## src/rtl/dmem_pkg.sv

```systemverilog
// Shared types and helpers for the byte-enabled data memory.
package dmem_pkg;
    typedef enum logic [0:0] {IDLE = 1'b0, CLEAR = 1'b1} dmem_state_e;

    function automatic int be_w(input int data_w);
        return data_w / 8;
    endfunction
endpackage

```

## src/rtl/dmem_clear_seq.sv

```systemverilog
// Clear sequencer: walks a pointer over every implemented word, issuing zero writes.
module dmem_clear_seq
    import dmem_pkg::*;
#(
    parameter int ADDR_W         = 8,
    parameter int DEPTH          = 1 << ADDR_W,
    parameter int CLEAR_ON_RESET = 1
) (
    input  logic              clk,
    input  logic              reset_n,
    input  logic              clear_req,
    output logic              idle,
    output logic              busy,
    output logic              clr_we,
    output logic [ADDR_W-1:0] clr_addr
);
    localparam logic [ADDR_W-1:0] LAST = ADDR_W'(DEPTH - 1);

    dmem_state_e       state;
    logic [ADDR_W-1:0] ptr;
    // Holds off requests for the one IDLE cycle before the power-on clear starts.
    logic              start_pend;

    always_ff @(posedge clk or negedge reset_n) begin
        if (!reset_n) begin
            state      <= IDLE;
            ptr        <= '0;
            busy       <= 1'b0;
            start_pend <= (CLEAR_ON_RESET != 0);
        end else begin
            start_pend <= 1'b0;
            case (state)
                IDLE: begin
                    if (clear_req || start_pend) begin
                        state <= CLEAR;
                        ptr   <= '0;
                        busy  <= 1'b1;
                    end
                end
                CLEAR: begin
                    if (ptr == LAST) begin
                        state <= IDLE;
                        busy  <= 1'b0;
                    end else begin
                        ptr <= ptr + 1'b1;
                    end
                end
                default: state <= IDLE;
            endcase
        end
    end

    assign idle     = (state == IDLE) && !start_pend;
    assign clr_we   = (state == CLEAR);
    assign clr_addr = ptr;
endmodule

```

## src/rtl/data_memory_be.sv

```systemverilog
// Single-port data memory with byte enables, registered read, range check and clear sequencer.
module data_memory_be
    import dmem_pkg::*;
#(
    parameter int DATA_W         = 8,
    parameter int ADDR_W         = 8,
    parameter int DEPTH          = 1 << ADDR_W,
    parameter int CLEAR_ON_RESET = 1
) (
    input  logic                   clk,
    input  logic                   reset_n,
    input  logic                   clear_req,
    input  logic                   req_valid,
    output logic                   req_ready,
    input  logic                   req_we,
    input  logic [ADDR_W-1:0]      req_addr,
    input  logic [DATA_W-1:0]      req_wdata,
    input  logic [DATA_W/8-1:0]    req_be,
    output logic                   rsp_valid,
    output logic [DATA_W-1:0]      rsp_rdata,
    output logic                   busy,
    output logic                   addr_err
);
    localparam int              BE_W    = be_w(DATA_W);
    localparam logic [ADDR_W:0] DEPTH_X = (ADDR_W + 1)'(DEPTH);

    logic [DATA_W-1:0] mem [DEPTH];
    logic              seq_idle;
    logic              clr_we;
    logic [ADDR_W-1:0] clr_addr;
    logic              accept;
    logic              in_range;

    dmem_clear_seq #(
        .ADDR_W        (ADDR_W),
        .DEPTH         (DEPTH),
        .CLEAR_ON_RESET(CLEAR_ON_RESET)
    ) u_clear_seq (
        .clk      (clk),
        .reset_n  (reset_n),
        .clear_req(clear_req),
        .idle     (seq_idle),
        .busy     (busy),
        .clr_we   (clr_we),
        .clr_addr (clr_addr)
    );

    assign req_ready = seq_idle && !clear_req;
    assign accept    = req_valid && req_ready;
    assign in_range  = {1'b0, req_addr} < DEPTH_X;

    // Array itself is never reset; only the clear sequencer zeroes it.
    always_ff @(posedge clk) begin
        if (clr_we) begin
            mem[clr_addr] <= '0;
        end else if (accept && req_we && in_range) begin
            for (int i = 0; i < BE_W; i++) begin
                if (req_be[i]) mem[req_addr][8*i +: 8] <= req_wdata[8*i +: 8];
            end
        end
    end

    always_ff @(posedge clk or negedge reset_n) begin
        if (!reset_n) begin
            rsp_valid <= 1'b0;
            rsp_rdata <= '0;
            addr_err  <= 1'b0;
        end else begin
            rsp_valid <= accept && !req_we;
            addr_err  <= accept && !in_range;
            if (accept && !req_we) rsp_rdata <= in_range ? mem[req_addr] : '0;
        end
    end
endmodule

```

## config.mk

```make
export PLATFORM = ihp-sg13g2
export DESIGN_NAME = data_memory_be
export DESIGN_NICKNAME = d
export VERILOG_FILES = /design/src/rtl/dmem_pkg.sv /design/src/rtl/dmem_clear_seq.sv /design/src/rtl/data_memory_be.sv
export SDC_FILE = /design/constraint.sdc
export NUM_CORES = 2
export LEC_CHECK = 0
export ABC_AREA = 1
export BUFFER_PORTS_ARGS = -buffer_cell sg13g2_buf_2
export CORE_MARGIN = 20
export CORE_UTILIZATION = 63
export DETAILED_ROUTE_END_ITERATION = 8
export PLACE_DENSITY_LB_ADDON = 0.3
export REMOVE_ABC_BUFFERS = 1
export SYNTH_ARGS = -nofsm -noshare
export SYNTH_HDL_FRONTEND = slang
export SYNTH_SLANG_ARGS = --single-unit
```

## constraint.sdc

```tcl
create_clock -name clk -period 1.9 [get_ports clk]
set_input_delay 0.38 -clock clk [delete_from_list [all_inputs] [get_ports clk]]
set_output_delay 0.38 -clock clk [all_outputs]
set_load 0.05 [all_outputs]
```

; Yosys cells after proc, flatten, opt, wreduce, memory -nomap -nowiden
; Memory sizes are Yosys's and may differ from the RTL's. A register that Yosys moved wholly into a read port is not among the register bits.
; Index checks and enable logic that the tools add are counted.
[op_classes]
bitwise_logic = 1
add_sub_neg = 1
n_mux = 18
n_reduce_logical = 13
n_eq_ne = 4
[ops]
columns = operator, count
row1 = two-way mux 8 bit, 4
row2 = one-hot mux 8 bit (2 select lines), 1
row3 = two-way mux 1 bit, 11
row4 = adder 8 x 1 -> 8 bit (second input constant), 1
row5 = equality test 8 bit (second input constant), 1
row6 = OR reduction 8 bit, 1
row7 = logical AND 1 bit, 5
row8 = zero test 1 bit, 4
row9 = != test 2 bit (second input constant), 2
row10 = one-hot mux 1 bit (2 select lines), 2
row11 = AND reduction 2 bit, 2
row12 = != test 2 x 1 -> 1 bit (second input constant), 1
row13 = logical OR 1 bit, 1
row14 = inverter 1 bit, 1
[totals]
ramBits = 2048
memories = 1
wordCells = 43
reg_bits = 12
inputBits = 22
output_inout_bits = 12
[mem_list]
columns = memory, depth, width, read_ports, rd_clocked_by_memory_dff, write_ports, line
row1 = mem, 256, 8, 1, 1, 1, data_memory_be.sv:27  ; logic [DATA_W-1:0] mem [DEPTH];

; Depth between registers and ports, before layout
[depth]
depth_word = 10
mapped_depth = 17
mapped_depth_nobuf = 15

; By module
; Synthesis repeated with hierarchy kept, for this count alone.
[unflattened]
hier_cells = 12205
hier_area_um2 = 198789.3
[by_module_without_submodules]
columns = module, seq_area_each_um2, area_each_um2, cells_per_inst, n_inst
row1 = data_memory_be, 100770.0, 197809.5, 12140, 1
row2 = dmem_clear_seq, 538.9, 979.8, 65, 1

; Worst setup path before layout
; Ideal clock, no wire load.
[synth_path]
path_type = in2reg
from = in clear_req
to = mem mem[200][7]
setup_time_ps = 130
arrival_ps = 1938
n_path_buf = 7
setup_slack_ps = -168
stages = 14
required_time_ps = 1770
cell_sequence = nor3_2 -> nand4_1 -> buf_4 -> buf_16 -> o21ai_1 -> buf_4 -> nand2_2 -> nor2_1 -> buf_8 -> buf_16 -> nand2_2 -> buf_8 -> buf_16 -> o21ai_1
[synth_between]
elab_chain_cells = 9
elab_cells_between_ends = 11
classes_between = mux: 6 / reduce/logical: 5
[synth_rtl]
columns = element, line
row1 = "start, declared", data_memory_be.sv:12  ; input logic clear_req,
row2 = zero test 1 bit *, data_memory_be.sv:48  ; assign req_ready = seq_idle && !clear_req;
row3 = logical AND 1 bit *, data_memory_be.sv:48
row4 = logical AND 1 bit *, data_memory_be.sv:49  ; assign accept = req_valid && req_ready;
row5 = logical AND 1 bit *, data_memory_be.sv:56  ; end else if (accept && req_we && in_range) begin
row6 = two-way mux 1 bit *, data_memory_be.sv:56
row7 = two-way mux 1 bit *, data_memory_be.sv:54  ; if (clr_we) begin
row8 = two-way mux 1 bit (not written as such) *, data_memory_be.sv:58  ; if (req_be[i]) mem[req_addr][8*i +: 8] <= req_wdata[8*i +: 8];
row9 = OR reduction 8 bit (no source line), -
row10 = two-way mux 8 bit (no source line) or two-way mux 1 bit (tied branches), -
row11 = "end, declared", data_memory_be.sv:27
; Every way passes the cells marked *; elsewhere a longest branch is shown, timed or not.

; Worst setup path after layout
[layout_path]
from = reg u_clear_seq.state (netlist: u_clear_seq.clr_we)
to = mem mem[150][6]
[layout_between]
elab_chain_cells = 10
elab_cells_between_ends = 14
classes_between = mux: 8 / bitwise: 1 / reduce/logical: 5
[layout_rtl]
columns = element, line
row1 = "start, declared", dmem_clear_seq.sv:19  ; dmem_state_e state;
row2 = "start signal, assigned", dmem_clear_seq.sv:26  ; state <= IDLE;
row3 = "start signal, assigned", dmem_clear_seq.sv:35  ; state <= CLEAR;
row4 = "start signal, assigned", dmem_clear_seq.sv:42  ; state <= IDLE;
row5 = inverter 1 bit, dmem_clear_seq.sv:53  ; assign idle = (state == IDLE) && !start_pend;
row6 = logical AND 1 bit, dmem_clear_seq.sv:53
row7 = logical AND 1 bit, data_memory_be.sv:48
row8 = logical AND 1 bit, data_memory_be.sv:49
row9 = logical AND 1 bit, data_memory_be.sv:56
row10 = two-way mux 1 bit, data_memory_be.sv:56
row11 = two-way mux 1 bit, data_memory_be.sv:54
row12 = two-way mux 1 bit (not written as such), data_memory_be.sv:58
row13 = OR reduction 8 bit (no source line), -
row14 = two-way mux 8 bit (no source line) or two-way mux 1 bit (tied branches), -
; Parallel ways exist; a longest one is shown, timed or not.

==> impl_metrics.yaml <==
floorplan:
  die_w_um: 599
  start_util_pct: 63.5
  coreArea_mm2: 0.310
  tap_cells: 0
  die-area_mm2: 0.359
  placementRows: 147
  fp.dieH_um: 599
  io_pins: 34
detailed_routing:
  ant_nets: 0
  vias: 98413
  wirelength_mm: 474
  via_per_inst: 6.22
  drt-pass1-iter-count: 5
  drt_iter0_markers: 8137
  drc: 0
  avgRoutedWirePerCell_um: 29.9
worst_setup_path:
  crit_type: "reg2reg"
  r2r_setup_slack_ns: -0.24
  worstSetupEndpointType: "register"
  critPathArrivalTime_ns: 2.45
  start_kind: "register"
  path_max_fanout: 6
  required_ns: 2.21
  startpoint: "u_clear_seq.clr_we"
  rr_startpoint: "u_clear_seq.clr_we"
  r2r_cells: 14
  crit_path_end: "mem[150][6]"
  worst_r2r_endpoint: "mem[150][6]"
synthesis:
  ys_seq_elements: 2068
  synth.area.top_cells: "dfrbpq_1 51%, o21ai_1 11%, nand2_1 10%"
  synth_most_common_cell: "nand2_1"
  yosysWarnings: 1
  synth_top_cell_area_share_pct: 51.4
  ys_types: 28
  synth_common_cells: "2759 x nand2_1, 2477 x o21ai_1, 2068 x dfrbpq_1"
  ys_seq_area_share_pct: 51.4
  synthCells: 12179
  netlist_area_mm2: 0.197
  avgSynthCellArea_um2: 16.2
  yosysTopAreaCell: "dfrbpq_1"
  ys.flop_type: "dfrbpq_1"
sta:
  min_period_ns: 2.14
  drv_fanout: 1
  fmax_ghz: 0.467
  hold_slack_ns: 0.253
  tns_ns: -232.80
  setup_viol: 2044
  tightest_slew_ns: 0.307
  setup_ws_ns: -0.240
  slew_headroom_pct: 87.8
  skew_ns: 0.0189
  slew_viol_final: 0
  fin_crit_sh_pct: 113
  rsz0062_at_grt: "true"
  hold_violations: 0
clock_network:
  clock_sinks: 2068
  h-tree-depth: 6
  max-clock-path-buffers: 4
  tritoncts: "built"
  postCtsHoldBufs: 0
  cts_root_buffer: "buf_16"
  clk_latency_ns: 0.46
  path_clk_slew_ns: 0.03
  numCtsBuffers: 340
grt:
  grt_pass1_vias: 93016
  grt_max_degree: 17
  track_usage_pct: 16.1
  grt_overflow_total: 0
  grt_first_pass_wirelength_mm: 695
  antenna_found_initial: 2
pwr:
  p_switching_w: 0.0196
  power.share.clock_pct: 37.1
  internal_power_w: 0.0898
  p_comb_share_pct: 8.8
  power.density_mw_per_mm2: 451
  p_seq_share_pct: 54.1
  ir_drop_mv: 19.5
  leakagePower_nw: 6270
  swShare_pct: 17.9
final_layout:
  finish.utilization_pct: 78.1
  drive_gt1_share_pct: 15.7
  final_nets: 15847
  insertedDiodeCount: 0
  area_growth_pct: 23.0
  fin_area_mm2: 0.242
placed_design:
  gp_congestion: 0.523
  io_buffers: 32
  place_hpwl_mm: 350
  dpl_cell_area_mm2: 0.223
run_status:
  violations: "fanout limit, setup timing"
  status: "finished with violations"
min_path:
  hp-class: "in2async"
job:
  drv_cap: 0
==> kinds of logic (layout without fill, tap and decap cells) <==
kind of cell           count (synthesis)  count (layout)  share of synthesized area (%)
buffers and inverters               1819            3425                           12.7
flip-flops                          2068            2068                           51.4
XOR/XNOR                               1               1                        0.00736
AND/OR/NAND/NOR                     5344            5344                           22.4
other                                  2            2050                        0.00736
AO/OA/AOI/OAI                       2945            2945                           13.6
==> metrics by stage <==
stage | worst slack, ns | power [W] | cells
final | -0.240 | 0.109 | 15833
after detailed placement | -1.45 | 0.0679 | 15360
after global placement | -0.678 | 0.0678 | 15343
after floorplan | -5.25 | 0.0632 | 12934
after global routing | -0.319 | 0.111 | 15833
after CTS | -0.165 | 0.108 | 15754
==> power groups by stage <==
stage | clock network, W | registers, W | logic [W]
floorplan | 0 | 0.0597 | 0.00357
global placement | 0 | 0.0597 | 0.00813
detailed placement | 0 | 0.0597 | 0.00828
CTS | 0.0403 | 0.0592 | 0.00881
global route | 0.0419 | 0.0592 | 0.0102
finish | 0.0405 | 0.0592 | 0.00966
==> layer usage <==
| metal | wire length (um) | up-vias | track usage [%] |
|---|---|---|---|
| Metal2 | 232000 | 45918 | 40.2 |
| Metal5 | 1240 | - | 0.0494 |
| Metal4 | 45700 | 114 | 1.72 |
| Metal1 | - | 46963 | - |
| Metal3 | 195000 | 5418 | 24.2 |
==> timing repair <==
item / in CTS / in global routing
pin swaps: 88 / 91
setup buffers: 52 / 80
endpoints found under the setup margin: 2056 / 2057
resized for setup: 192 / 184
==> registers in the layout, indices dropped and copies added, names as in the netlist <==
| signal | flops |
|---|---|
| rsp_rdata | 8 |
| mem | 2048 |
| u_clear_seq.busy | 1 |
| u_clear_seq.clr_we | 1 |
| rsp_valid | 1 |
| u_clear_seq.start_pend | 1 |
| u_clear_seq.clr_addr | 8 |
==> worst min path at each step <==
| stage | end | depth (start not counted) |
|---|---|---|
| after floorplan | u_clear_seq.clr_addr[3] | 2 |
| after global placement | mem[115][6] | 2 |
| after detailed placement | mem[153][6] | 2 |
| after CTS | u_clear_seq.start_pend | 1 |
| after global routing | u_clear_seq.start_pend | 1 |
| final | u_clear_seq.start_pend | 1 |
==> final cells by class <==
cell class	instances	area (um2)
repair buffers	2549	36400
tie cells	2050	14900
multi-input cells	8290	71100
flip-flops and latches	2068	101000
fillers	11736	68000
inverters	526	2890
clock buffers	349	15800
clock inverters	1	10.9
==> placed cells by master, fill, tap and decap left out, types with 3 or more instances in the layout <==
cell	count
a21oi_1	462
a21oi_2	5
buf_1	831
buf_16	454
buf_2	450
buf_4	651
buf_8	512
dfrbpq_1	2068
inv_1	518
inv_2	5
inv_4	4
nand2_1	2697
nand2_2	364
nand2b_1	563
nand3_1	1269
nand3b_1	128
nor2_1	238
nor2_2	32
nor2b_1	3
nor3_1	45
nor3_2	3
o21ai_1	2477
tiehi	2049
==> critical path, stage by stage, from the launching register on <==
cell	delay [ns]
dfrbpq_1	0.19
nor3_2	0.20
nand4_1	0.14
buf_4	0.14
buf_8	0.09
o21ai_1	0.18
buf_1	0.14
nand2_2	0.09
buf_4	0.10
nor2_2	0.14
buf_8	0.15
buf_16	0.09
nand2_2	0.12
buf_8	0.12
o21ai_1	0.11
No activity file was read; power rests on OpenSTA's default activity.
